**config.mk**
```make
export PLATFORM = ihp-sg13g2
export DESIGN_NAME = fetch_instruction
export DESIGN_NICKNAME = d
export VERILOG_FILES = /design/src/rtl/fetch_instruction.sv
export SDC_FILE = /design/constraint.sdc
export NUM_CORES = 1
export LEC_CHECK = 0
export BUFFER_PORTS_ARGS = -buffer_cell sg13g2_buf_2
export CORE_ASPECT_RATIO = 0.7
export CORE_UTILIZATION = 25
export CTS_CLUSTER_SIZE = 5
export DETAILED_ROUTE_END_ITERATION = 6
export GPL_ROUTABILITY_DRIVEN = 0
export GPL_TIMING_DRIVEN = 1
export PLACE_DENSITY = 0.48
export SLEW_MARGIN = 20
export SYNTH_ARGS = -nofsm -noshare
export SYNTH_HDL_FRONTEND = slang
export SYNTH_SLANG_ARGS = --single-unit
```
**constraint.sdc**
```tcl
create_clock -name clk -period 1.4 [get_ports clk]
set_input_delay 0.21 -clock clk [delete_from_list [all_inputs] [get_ports clk]]
set_output_delay 0.21 -clock clk [all_outputs]
set_load 0.01 [all_outputs]
```
**src/rtl/fetch_instruction.sv**
```systemverilog
// fetch_instruction: instruction fetch stage with PC, request/ready imem port,
// one-entry delivery buffer, redirect handling, HALT stop and sticky error flag.
`default_nettype none

module fetch_instruction #(
    parameter logic [15:0] RESET_PC  = 16'h0000,
    parameter int unsigned TIMEOUT   = 15,
    parameter logic [15:0] NOP_INSTR = 16'h0800
) (
    input  logic        clk,
    input  logic        rst,
    input  logic        stall,
    input  logic        redirect,
    input  logic [15:0] redirect_pc,
    input  logic        imem_rdy,
    input  logic [15:0] imem_rdata,
    output logic        imem_req,
    output logic [15:0] imem_addr,
    output logic [15:0] instruction,
    output logic [15:0] pc_plus2,
    output logic        instr_valid,
    output logic        halted,
    output logic        err
);

    typedef enum logic [1:0] {
        FETCH   = 2'd0,
        DELIVER = 2'd1,
        HALTED  = 2'd2
    } state_t;

    localparam logic [7:0]  TIMEOUT_CNT = 8'(TIMEOUT);
    localparam logic [4:0]  HALT_OPCODE = 5'b00000;
    localparam logic [15:0] PC_STEP     = 16'd2;

    state_t      state, state_next;
    logic [15:0] pc, pc_next;
    logic        req, req_next;
    logic [15:0] instr_buf, instr_buf_next;
    logic [15:0] pc_plus2_q, pc_plus2_next;
    logic        valid, valid_next;
    logic        halted_q, halted_next;
    logic        err_q, err_next;
    logic [7:0]  wait_cnt, wait_cnt_next;
    logic [7:0]  wait_cnt_inc;

    assign wait_cnt_inc = wait_cnt + 8'd1;

    always_ff @(posedge clk or negedge rst) begin
        if (!rst) begin
            state      <= FETCH;
            pc         <= RESET_PC;
            req        <= 1'b0;
            instr_buf  <= NOP_INSTR;
            pc_plus2_q <= RESET_PC + PC_STEP;
            valid      <= 1'b0;
            halted_q   <= 1'b0;
            err_q      <= 1'b0;
            wait_cnt   <= 8'd0;
        end else begin
            state      <= state_next;
            pc         <= pc_next;
            req        <= req_next;
            instr_buf  <= instr_buf_next;
            pc_plus2_q <= pc_plus2_next;
            valid      <= valid_next;
            halted_q   <= halted_next;
            err_q      <= err_next;
            wait_cnt   <= wait_cnt_next;
        end
    end

    always_comb begin
        state_next     = state;
        pc_next        = pc;
        req_next       = req;
        instr_buf_next = instr_buf;
        pc_plus2_next  = pc_plus2_q;
        valid_next     = valid;
        halted_next    = halted_q;
        err_next       = err_q;
        wait_cnt_next  = wait_cnt;

        case (state)
            FETCH: begin
                if (redirect) begin
                    state_next    = FETCH;
                    pc_next       = {redirect_pc[15:1], 1'b0};
                    req_next      = 1'b1;
                    valid_next    = 1'b0;
                    wait_cnt_next = 8'd0;
                    if (redirect_pc[0]) err_next = 1'b1;
                end else if (req && imem_rdy) begin
                    // A response only counts against an outstanding request.
                    state_next     = DELIVER;
                    instr_buf_next = imem_rdata;
                    pc_plus2_next  = pc + PC_STEP;
                    valid_next     = 1'b1;
                    req_next       = 1'b0;
                    wait_cnt_next  = 8'd0;
                end else begin
                    req_next = 1'b1;
                    if (req) begin
                        if (wait_cnt < TIMEOUT_CNT) wait_cnt_next = wait_cnt_inc;
                        if (wait_cnt_inc == TIMEOUT_CNT) err_next = 1'b1;
                    end
                end
            end
            DELIVER: begin
                if (redirect) begin
                    state_next    = FETCH;
                    pc_next       = {redirect_pc[15:1], 1'b0};
                    req_next      = 1'b1;
                    valid_next    = 1'b0;
                    wait_cnt_next = 8'd0;
                    if (redirect_pc[0]) err_next = 1'b1;
                end else if (!stall) begin
                    valid_next = 1'b0;
                    if (instr_buf[15:11] == HALT_OPCODE) begin
                        state_next  = HALTED;
                        halted_next = 1'b1;
                        req_next    = 1'b0;
                    end else begin
                        state_next = FETCH;
                        pc_next    = pc + PC_STEP;
                        req_next   = 1'b1;
                    end
                end
            end
            HALTED: begin
                req_next   = 1'b0;
                valid_next = 1'b0;
            end
            default: begin
                state_next = FETCH;
                req_next   = 1'b0;
                valid_next = 1'b0;
            end
        endcase
    end

    assign imem_req    = req;
    assign imem_addr   = pc;
    assign instruction = valid ? instr_buf : NOP_INSTR;
    assign pc_plus2    = pc_plus2_q;
    assign instr_valid = valid;
    assign halted      = halted_q;
    assign err         = err_q;

endmodule

`default_nettype wire

```
* Word level (Yosys, flattened, before mapping)
Index checks and enable logic that the tools add are counted.
** Storage, ports and cells
- Register bits after elaboration :: 62
- Bits in latches :: 0
- RAM bits :: 0
- Bits in read-only memories :: 0
- Input bits :: 37
- Output and inout port bits :: 52
- Word-level logic and storage cells :: 75
- Memories kept :: 0
** Operators by class
- Add/sub/neg operators :: 2
- $mul :: 0
- Div/mod/pow operators :: 0
- Order comparisons :: 1
- Equality and inequality tests :: 13
- Shift-type cells :: 0
- Muxes and demuxes :: 36
- Bitwise logic cells :: 3
- Reductions and logical operators :: 11
** Operators with widths (number)
- 16-bit 2-to-1 mux :: 5
- 8-bit 2-to-1 mux :: 5
- 16-bit case mux with 2 select lines :: 1
- 3-bit != test (second input constant) :: 6
- 16-bit by 2-bit adder with 16-bit output (second input constant) :: 1
- 8-bit case mux with 2 select lines :: 1
- 1-bit 2-to-1 mux :: 15
- 4-bit AND reduction :: 3
- 2-bit 2-to-1 mux :: 5
- 8-bit by 1-bit adder with 8-bit output (second input constant) :: 1
- 8-bit by 4-bit == test with 1-bit output (second input constant) :: 1
- 8-bit by 4-bit < comparator with 1-bit output (second input constant) :: 1
- 4-bit != test (second input constant) :: 2
- 1-bit case mux with 2 select lines :: 3
- 2-bit case mux with 3 select lines :: 1
- 3-bit AND reduction :: 2
- 5-bit zero test :: 1
- 5-bit AND reduction :: 1
- 2-bit != test (second input constant) :: 2
- 1-bit inverter :: 3
- 2-bit by 1-bit == test with 1-bit output (second input constant) :: 1
- 2-bit == test (second input constant) :: 1
- 2-bit zero test :: 1
- 2-bit AND reduction :: 1
- 2 further kinds :: 2

* Logic depth before layout (Yosys ltp)
Gate-level depths: netlist of the first run.
- Depth in word-level cells :: 7
- Depth in mapped cells :: 7
- Depth with buffers taken out :: 5

* Worst setup path after synthesis of the first run
No wires, ideal clock.
- Path kind :: reg-to-reg
- From :: register pc[1] (netlist: imem_addr[1])
- To :: register pc[12] (netlist: imem_addr[12])
- Setup time :: 0.131 ns
- Arrival time :: 1.014 ns
- Data required time :: 1.269 ns
- Path slack :: 0.255 ns
- Stages on the path, launching flop included :: 7
- Path buffers :: 1
- Clock period less this slack :: 1.145 ns
- Path through :: dfrbpq_1 > nand3_1 > buf_2 > nor4_2 > nand4_1 > o21ai_1 > a22oi_1
** Between the ends
- Word-level cells in the longest chain between the ends :: 5
** RTL lines
- start: declaration :: RTL line 37 : logic [15:0] pc, pc_next;
- start signal: assignment :: RTL line 62 : pc <= pc_next;
- 16-bit by 2-bit adder with 16-bit output :: RTL line 125 : pc_next = pc + PC_STEP;
- 16-bit 2-to-1 mux :: RTL line 119 : if (instr_buf[15:11] == HALT_OPCODE) begin
- 16-bit 2-to-1 mux :: RTL line 117 : end else if (!stall) begin
- 16-bit 2-to-1 mux :: RTL line 110 : if (redirect) begin
- 16-bit case mux with 2 select lines :: RTL line 84 : case (state)
No other way between the ends. The select of a mux whose other input is x is not followed.
A chain may end at the register's enable or synchronous reset.

* Final worst setup path of the first run
- From :: register pc[2] (netlist: imem_addr[2])
- To :: register pc[12] (netlist: imem_addr[12])
The elaborated chain is that of the path after synthesis.

==> results of run 1 <==
-- cell type report --
cell class,instances,area (sq um)
fillers,1392,14000
flip-flops and latches,60,2940
multi-input cells,216,2190
repair buffers,129,1180
clock buffers,17,749
inverters,22,120
clock inverters,4,21.8
tie cells,2,14.5
-- critical path: stages, from the launching register on --
cell and delay, ns:
dfrbpq_1 0.22, nand3_1 0.10, buf_2 0.14, nor4_2 0.16
buf_1 0.19, nand4_1 0.15, o21ai_1 0.07, a22oi_1 0.08
-- cells in the mapped netlist, drive strengths merged --
library cell,number,share of area
nand2b,10,0.017
a21o,3,0.0071
nor3,4,0.0094
and2,21,0.035
buf,18,0.026
nor4,4,0.010
nand4,6,0.012
or2,3,0.0050
nand3,12,0.020
nor2,10,0.013
nand2,34,0.046
xnor2,13,0.035
o21ai,51,0.086
nor2b,3,0.0050
dfrbpq,60,0.55
a22oi,13,0.026
or3,1,0.0027
nand3b,1,0.0024
inv,22,0.022
xor2,1,0.0027
a21oi,10,0.017
tielo,1,0.0013
mux2,16,0.054
-- cell usage in the layout (no fill, tap or decap), types with 2 or more instances in the layout --
cell type and n:
nor4_1 3, nand2_1 34, nor3_2 2, nor2_1 10, nand3_1 12, a21oi_1 9
mux2_1 16, buf_8 5, buf_16 16, nor3_1 2, buf_2 94, nor2b_1 3
a21o_1 3, tielo 2, buf_1 30, or2_1 3, xnor2_1 13, o21ai_1 51
a22oi_1 13, dfrbpq_1 60, and2_1 21, nand2b_1 10, nand4_1 6, inv_1 26
-- final timing paths --
check                          startpoint             to  slack (ns)
max                          imem_addr[2]  imem_addr[12]        0.18
min                        imem_rdata[11]  instr_buf[11]        0.06
max reg2reg                  imem_addr[2]  imem_addr[12]        0.18
min reg2reg                   wait_cnt[7]    wait_cnt[7]        0.27
max in group asynchronous             rst   instr_buf[7]        0.80
min in group asynchronous             rst    pc_plus2[3]        0.18
-- state kept, by name, summed over array words and instances, names as in the netlist --
signal       cells
err              1
state            2
instr_valid      1
instr_buf       16
wait_cnt         8
imem_addr       15
halted           1
pc_plus2        15
imem_req         1
-- through the flow --
| stage | cell area [sq um] | instances | power (mW) | hold slack (ns) |
|---|---|---|---|---|
| finish | 7220 | 450 | 7.02 | 0.0627 |
| global route | 7220 | 450 | 7.37 | 0.0416 |
| CTS | 7210 | 450 | 7.10 | 0.0452 |
| detailed placement | 6440 | 429 | 4.70 | 0.266 |
| global placement | 6440 | 429 | 4.69 | 0.265 |
| floorplan | 5400 | 318 | 4.00 | 0.254 |
-- metal layers --
metal | vias to the layer above | track usage | part of all wire
Metal1 | 1382 | - | -
Metal2 | 1174 | 0.108 | 0.44
Metal3 | 11 | 0.104 | 0.56
Metal4 | 0 | 0 | 0.0025
Metal5 | - | 0 | 0
-- cell families after synthesis --
logic type             share of synthesized area
other                                    0.00135
XOR/XNOR                                  0.0377
multiplexers                              0.0538
AND/OR/NAND/NOR                            0.178
buffers and inverters                     0.0478
AO/OA/AOI/OAI                              0.136
flip-flops                                 0.545
-- power groups by stage --
stage	Clock (mW)	Sequential [mW]	Combinational, mW
after floorplan	0	3.36	0.639
after detailed placement	0	3.36	1.34
after global placement	0	3.34	1.35
after CTS	2.41	3.34	1.35
final	2.38	3.33	1.32
after global routing	2.50	3.40	1.47
-- timing repair --
action	CTS	global route
hold buffers	0	0
endpoints found under the setup margin	0	14
resized for setup	0	1
==> impl_metrics.env, run 1 <==
export IMPL_netlist_area_sq_um=5390
export IMPL_dieArea_sq_um=33200
export IMPL_max_freq_mhz=821
export IMPL_clk_latency_ns=0.29
export IMPL_r2r_cells=7
export IMPL_globalRouteOverflowTotal=0
export IMPL_final_layout_size_suffix_gt1_frac=0.269
export IMPL_wl_per_cell_um=28.1
export IMPL_finalNetCount=485
export IMPL_setup_viol=0
export IMPL_drt_iter0_markers=98
export IMPL_tns_ns=0
export IMPL_intPower_mw=5.42
export IMPL_wl_metal3_mm=7.07
export IMPL_core_area_sq_um=21200
export IMPL_power_frac_comb=0.187
export IMPL_hold_violations=0
export IMPL_critPathKind="reg2reg"
export IMPL_tap_cells=0
export IMPL_drv_fanout=1
export IMPL_wl_metal4_um=32
export IMPL_grt_max_degree=17
export IMPL_p_per_area_nw_per_um2=973
export IMPL_antenna_found_initial=0
export IMPL_outcome="finished, violations left"
export IMPL_place_ws_ns=0.0776
export IMPL_critPathCaptureType="flip-flop"
export IMPL_grt_usage=0.0533
export IMPL_viasPerCell=5.70
export IMPL_firstDrtPassIters=4
export IMPL_power_frac_clock=0.339
export IMPL_finalWirelength_mm=12.6
export IMPL_area_growth_syn_to_layout_pct=33.8
export IMPL_htree_levels=4
export IMPL_die_height_um=158
export IMPL_crit_path_max_fanout=8
export IMPL_metal2_length_mm=5.53
export IMPL_ys_seq_area_frac=0.545
export IMPL_synth_warnings=1
export IMPL_path_clk_slew_ns=0.03
export IMPL_grt_setup_unrepaired="false"
export IMPL_worstMarginPinSlew_ns=0.293
export IMPL_cts_tree="built"
export IMPL_p_seq_frac=0.474
export IMPL_vias=2567
export IMPL_post_route_min_period_ns=1.22
export IMPL_diodes=0
export IMPL_die_x_um=211
export IMPL_hpwl_mm=10.0
export IMPL_worstHoldPathCells=2
export IMPL_clk_path_buf_depth=2
export IMPL_power_switching_share=0.228
export IMPL_leakagePower_nw=920
export IMPL_clock_sinks=60
export IMPL_ir_worst_vdd_v=0.0110
export IMPL_postCtsSetupBuffers=0
export IMPL_avgSynthCellArea_sq_um=17.0
export IMPL_grt_pass1_wl_mm=19.5
export IMPL_syn_inst=317
export IMPL_final_util=0.341
export IMPL_violations="fanout limit"
export IMPL_fin_skew_ns=0.00782
export IMPL_rows=32
export IMPL_synth_seq_cells=60
export IMPL_synth_cell_types=26
export IMPL_slew_headroom=0.883
export IMPL_max_cap_viol_count=0
export IMPL_final_antenna_net_count=0
export IMPL_numCtsBuffers=17
export IMPL_first_global_vias=2951
export IMPL_cts_root_buf="buf_8"
export IMPL_hp_class="in2reg"
export IMPL_worstPathRequired_ns=1.57
export IMPL_slew_viol_final=0
export IMPL_drcViolationCount=0
export IMPL_setup_ws_ns=0.182
export IMPL_port_buffers=86
export IMPL_startpoint_type="flip-flop"
export IMPL_start_util=0.254
export IMPL_worstPathArrival_ns=1.39
export IMPL_finalCritPeriodShare=0.870
export IMPL_pin_count=89
export IMPL_p_sw_mw=1.60
No activity file was read; power rests on OpenSTA's default activity.
==> run 2: changes to the inputs <==
ABC_AREA = 1   (was not set)
==> impl_metrics.env, run 2 <==
export IMPL_dpl_cell_area_sq_um=6280
export IMPL_final_layout_size_suffix_gt1_frac=0.273
export IMPL_finalWirelength_mm=12.5
export IMPL_slew_headroom=0.903
export IMPL_hold_violations=0
export IMPL_area_growth_syn_to_layout_pct=37.9
export IMPL_cts_hold_buf=0
export IMPL_worstMarginPinSlew_ns=0.244
export IMPL_clk_latency_ns=0.29
export IMPL_largest_reg_flops=16
export IMPL_htree_levels=4
export IMPL_hp_class="in2reg"
export IMPL_firstDrtPassIters=4
export IMPL_synth_common_cells="60 x dfrbpq_1, 46 x inv_1, 42 x nand2_1"
export IMPL_critPathKind="reg2reg"
export IMPL_port_buffers=86
export IMPL_diodes=0
export IMPL_cts_tree="built"
export IMPL_clock_sinks=60
export IMPL_crit_path_max_fanout=3
export IMPL_synth_flop_cell="dfrbpq_1"
export IMPL_netlist_area_leader_share=0.557
export IMPL_max_cap_viol_count=0
export IMPL_synth_seq_cells=60
export IMPL_worstPathRequired_ns=1.57
export IMPL_grt_usage=0.0525
export IMPL_antenna_found_initial=0
export IMPL_p_per_area_nw_per_um2=665
export IMPL_final_cell_mix="94 x buf_2, 57 x dfrbpq_1, 54 x buf_1"
export IMPL_leakagePower_nw=855
export IMPL_design_area_sq_um=7280
export IMPL_start_util=0.260
export IMPL_synth_most_common_cell="dfrbpq_1"
export IMPL_drv_fanout=1
export IMPL_startpoint_type="flip-flop"
export IMPL_power_frac_comb=0.016
export IMPL_finalNetCount=501
export IMPL_violations="fanout limit, setup timing"
export IMPL_avgSynthCellArea_sq_um=16.7
export IMPL_p_sw_uw=725
export IMPL_critPathCaptureType="flip-flop"
export IMPL_tap_cells=0
export IMPL_finalCritPeriodShare=1.03
export IMPL_power_switching_share=0.150
export IMPL_synth_top_area_cell="dfrbpq_1"
export IMPL_power_total_mw=4.84
export IMPL_seqCellArea_sq_um=2940
export IMPL_viasPerCell=5.41
export IMPL_core_area_sq_um=20300
export IMPL_setup_ws_ns=-0.0464
export IMPL_hpwl_mm=9.75
export IMPL_p_seq_frac=0.471
export IMPL_pin_count=89
export IMPL_grt_setup_unrepaired="true"
export IMPL_syn_inst=317
export IMPL_wl_metal4_um=103
export IMPL_slew_viol_final=0
export IMPL_multi_input_area_sq_um=2010
export IMPL_metal2_length_mm=6.02
export IMPL_post_route_min_period_ns=1.45
export IMPL_grt_max_degree=17
export IMPL_yosys_top_cells_area="dfrbpq_1 56%, mux2_1 6.5%, nand2_1 5.8%, a21oi_1 4.8%, inv_1 4.7%"
export IMPL_power_frac_clock=0.513
export IMPL_dieArea_sq_um=32700
export IMPL_max_flop_register="instr_buf"
export IMPL_vias=2580
export IMPL_synth_warnings=1
export IMPL_rows=31
export IMPL_path_clk_slew_ns=0.03
export IMPL_globalRouteOverflowTotal=0
export IMPL_fin_skew_ns=0.00488
export IMPL_ir_worst_vdd_v=0.0125
export IMPL_n_fill_cell=1340
export IMPL_clk_path_buf_depth=2
export IMPL_netlist_area_sq_um=5280
export IMPL_synth_cell_types=27
export IMPL_max_freq_mhz=691
export IMPL_ys_seq_area_frac=0.557
export IMPL_drcViolationCount=0
export IMPL_whs_ns=0.0740
export IMPL_wl_per_cell_um=26.2
export IMPL_worstPathArrival_ns=1.62
export IMPL_wl_metal3_mm=6.38
export IMPL_first_global_vias=2823
export IMPL_grt_pass1_wl_mm=18.7
export IMPL_final_antenna_net_count=0
export IMPL_die_height_um=157
export IMPL_outcome="finished, violations left"
export IMPL_drt_iter0_markers=75
export IMPL_die_x_um=209
export IMPL_cts_root_buf="buf_8"
export IMPL_final_common_cell="buf_2"
export IMPL_numCtsBuffers=17
export IMPL_intPower_mw=4.12
export IMPL_setup_viol=2
run 2: cell count changes in the layout (fill, tap and decap cells not counted), sizes merged, moves of 4 or more:
cell and change:
a21oi +18, a22oi -8, and2 -20, buf +21, inv +25, mux2 +4
nand2 +9, nand3 -5, nor2 +18, o21ai -27
run 2: per-layer routing:
| layer | up-vias | part of all wire | GRT usage |
|---|---|---|---|
| Metal1 | 1380 | - | - |
| Metal2 | 1184 | 0.48 | 0.110 |
| Metal4 | 0 | 0.0082 | 0 |
| Metal3 | 16 | 0.51 | 0.100 |
| Metal5 | - | 0 | 0 |
run 2: stage by stage:
stage	setup WS, ns	setup TNS (ns)	utilization	std cells
floorplan	-0.0361	-0.127	-	318
global placement	0.0122	0	0.309	432
detailed placement	-0.0191	-0.0404	0.309	432
CTS	-0.0222	-0.0222	0.352	466
global route	-0.171	-1.01	0.359	477
finish	-0.0464	-0.0893	0.359	477
run 2: power groups by stage:
| stage | registers [mW] | logic, mW | clock network [mW] |
|---|---|---|---|
| finish | 2.28 | 0.0778 | 2.48 |
| global route | 2.28 | 0.0864 | 2.62 |
| CTS | 2.28 | 0.0793 | 2.52 |
| detailed placement | 2.30 | 0.0785 | 0 |
| global placement | 2.30 | 0.0792 | 0 |
| floorplan | 2.30 | 0.0108 | 0 |
run 2: cells by family after synthesis:
family | Yosys count | share of synthesized area
AO/OA/AOI/OAI | 62 | 0.112
XOR/XNOR | 14 | 0.0385
buffers and inverters | 59 | 0.0670
flip-flops | 60 | 0.557
multiplexers | 20 | 0.0691
other | 1 | 0.00137
AND/OR/NAND/NOR | 101 | 0.156
run 2: final cells by class:
| class | instances | area share |
|---|---|---|
| sequential | 60 | 0.404 |
| multi-input combinational | 197 | 0.276 |
| timing repair buffer | 139 | 0.165 |
| clock buffer | 28 | 0.114 |
| inverter | 47 | 0.0356 |
| clock inverter | 4 | 0.00299 |
| tie | 2 | 0.00199 |
run 2: path summary, 6_finish.rpt:
path | startpoint | to | slack, ns | cells past startpoint
setup / recovery | imem_addr[2] | imem_addr[15] | -0.05 | 11
hold / removal | imem_rdata[11] | instr_buf[11] | 0.07 | 2
setup reg to reg | imem_addr[2] | imem_addr[15] | -0.05 | 11
hold reg to reg | halted | halted | 0.28 | 1
max in group asynchronous | rst | wait_cnt[0] | 0.84 | 3
min in group asynchronous | rst | imem_addr[8] | 0.17 | 1
run 2: timing repair:
action | in CTS | in global routing
pin swaps | 0 | 2
resized for setup | 1 | 12
setup endpoints to repair | 4 | 18
setup buffers | 2 | 12
run 2: worst max-delay path, stage by stage, from the launching register on:
cell	delay [ns]
dfrbpq_2	0.18
nand2_2	0.07
nor3_2	0.10
nand4_1	0.17
nor3_2	0.16
nand3_1	0.15
nor3_2	0.13
buf_2	0.12
nand3_1	0.10
nand3_1	0.06
nand2_1	0.06
nand2_1	0.04
==> run 3: changes to the inputs <==
GPL_TIMING_DRIVEN = 0   (was 1)
clock period = 1.6 ns   (was 1.4 ns; I/O delays follow)
==> impl_metrics.env, run 3 (same netlist as run 2, synthesis figures left out) <==
export IMPL_outcome="finished, violations left"
export IMPL_violations="fanout limit"
export IMPL_final_layout_size_suffix_gt1_frac=0.270
export IMPL_hpwl_mm=10.1
export IMPL_antenna_found_initial=0
export IMPL_fin_skew_ns=0.00350
export IMPL_worstPathRequired_ns=1.77
export IMPL_power_total_mw=4.13
export IMPL_slew_headroom=0.893
export IMPL_viasPerCell=5.53
export IMPL_whs_ns=0.108
export IMPL_finalCritPeriodShare=0.925
export IMPL_max_cap_viol_count=0
export IMPL_grt_setup_unrepaired="false"
export IMPL_max_flop_register="instr_buf"
export IMPL_path_clk_slew_ns=0.03
export IMPL_tap_cells=0
export IMPL_cts_root_buf="buf_8"
export IMPL_finalWirelength_mm=12.8
export IMPL_cts_hold_buf=0
export IMPL_globalRouteOverflowTotal=0
export IMPL_area_growth_syn_to_layout_pct=34.4
export IMPL_worstPathArrival_ns=1.65
export IMPL_rrSetupSlack_ns=0.12
export IMPL_multi_input_area_sq_um=2000
export IMPL_dp_cells=423
export IMPL_crit_path_max_fanout=4
export IMPL_startpoint="imem_addr[2]"
export IMPL_grt_pass1_wl_mm=19.0
export IMPL_grt_max_degree=17
export IMPL_r2r_cells=11
export IMPL_p_per_area_nw_per_um2=582
export IMPL_drv_fanout=1
export IMPL_post_route_min_period_ns=1.48
export IMPL_setup_ws_ns=0.121
export IMPL_final_cell_mix="91 x buf_2, 58 x dfrbpq_1, 48 x inv_1"
export IMPL_htree_levels=4
export IMPL_largest_reg_flops=16
export IMPL_die_height_um=157
export IMPL_rr_startpoint="imem_addr[2]"
export IMPL_endpoint="imem_addr[13]"
export IMPL_clock_sinks=60
export IMPL_wl_per_cell_um=28.1
export IMPL_critPathCaptureType="flip-flop"
export IMPL_tns_ns=0
export IMPL_startpoint_type="flip-flop"
export IMPL_worstMarginPinSlew_ns=0.268
export IMPL_dieArea_sq_um=32700
export IMPL_drcViolationCount=0
export IMPL_leakagePower_nw=865
export IMPL_start_util=0.260
export IMPL_clk_latency_ns=0.29
export IMPL_critPathKind="reg2reg"
export IMPL_rows=31
export IMPL_final_common_cell="buf_2"
export IMPL_vias=2521
export IMPL_core_area_sq_um=20300
export IMPL_clk_path_buf_depth=2
export IMPL_finalNetCount=491
export IMPL_numCtsBuffers=17
export IMPL_crit_path_max_incr_delay_ns=0.20
export IMPL_grt_usage=0.0532
export IMPL_firstDrtPassIters=4
export IMPL_slew_viol_final=0
export IMPL_cp_slowest_cell="dfrbpq_2"
export IMPL_place_ws_ns=-0.435
export IMPL_hp_class="in2reg"
export IMPL_drt_iter0_markers=90
export IMPL_final_antenna_net_count=0
export IMPL_diodes=0
export IMPL_reg2reg_to="imem_addr[13]"
export IMPL_fin_cells=456
export IMPL_seqCellArea_sq_um=2940
export IMPL_setup_viol=0
export IMPL_ir_worst_vdd_v=0.00559
export IMPL_port_buffers=86
export IMPL_pin_count=89
export IMPL_worstPathCellList="nand2_2 > nor3_2 > nand4_1 > buf_2 > nor3_2 > buf_1 > buf_1 > nand4_1 > xnor2_1 > o21ai_1 > o21ai_1"
export IMPL_n_fill_cell=1341
export IMPL_max_freq_mhz=676
export IMPL_cts_tree="built"
export IMPL_die_x_um=209
export IMPL_first_global_vias=2766
export IMPL_hold_violations=0
==> run 3: layout make-up <==
cell class | count | share of cell area
Inverter | 47 | 0.0373
Sequential cell | 60 | 0.415
Clock buffer | 17 | 0.106
Timing Repair Buffer | 117 | 0.143
Clock inverter | 4 | 0.00307
Tie cell | 2 | 0.00204
Multi-Input combinational cell | 197 | 0.281
Buffer | 12 | 0.0135
==> run 3: report_power, final <==
part           total (mW)  internal, mW  switching (mW)
combinational      0.0682        0.0300          0.0381
sequential           2.00          1.99         0.00135
clock                2.07          1.50           0.570
total                4.13          3.52           0.609
==> run 3: worst min path at each step <==
stage	start	to	slack [ns]	cells after the start
after floorplan	wait_cnt[3]	wait_cnt[3]	0.26	2
after global placement	wait_cnt[3]	wait_cnt[3]	0.27	2
after detailed placement	err	err	0.28	2
after CTS	imem_rdata[11]	instr_buf[11]	0.1	2
after global routing	imem_rdata[11]	instr_buf[11]	0.09	2
final	imem_rdata[11]	instr_buf[11]	0.11	2
==> run 3: metrics by stage <==
step | util | cell area (sq um)
finish | 0.350 | 7100
global route | 0.350 | 7100
CTS | 0.347 | 7050
detailed placement | 0.306 | 6210
global placement | 0.299 | 6070
floorplan | - | 5290
==> run 3: critical path: cells and delay by family, from the launching register on <==
family          cells  cell delay (ns)
flops               1             0.20
compound gates      2             0.16
xor+xnor            1             0.14
buf+inv             3             0.32
simple gates        5             0.53
==> run 3: what timing repair did <==
item,4_1_cts,5_1_grt
pin swaps,7,7
setup endpoints to repair,19,20
endpoints found under the hold margin,0,0
setup buffers,7,5
resized for setup,5,6
==> run 3: per-layer routing <==
| metal | up-vias | routed length, um | global-route usage |
|---|---|---|---|
| Metal5 | - | 0 | 0 |
| Metal4 | 0 | 210 | 0 |
| Metal3 | 26 | 6430 | 0.0985 |
| Metal2 | 1144 | 6170 | 0.116 |
| Metal1 | 1351 | - | - |
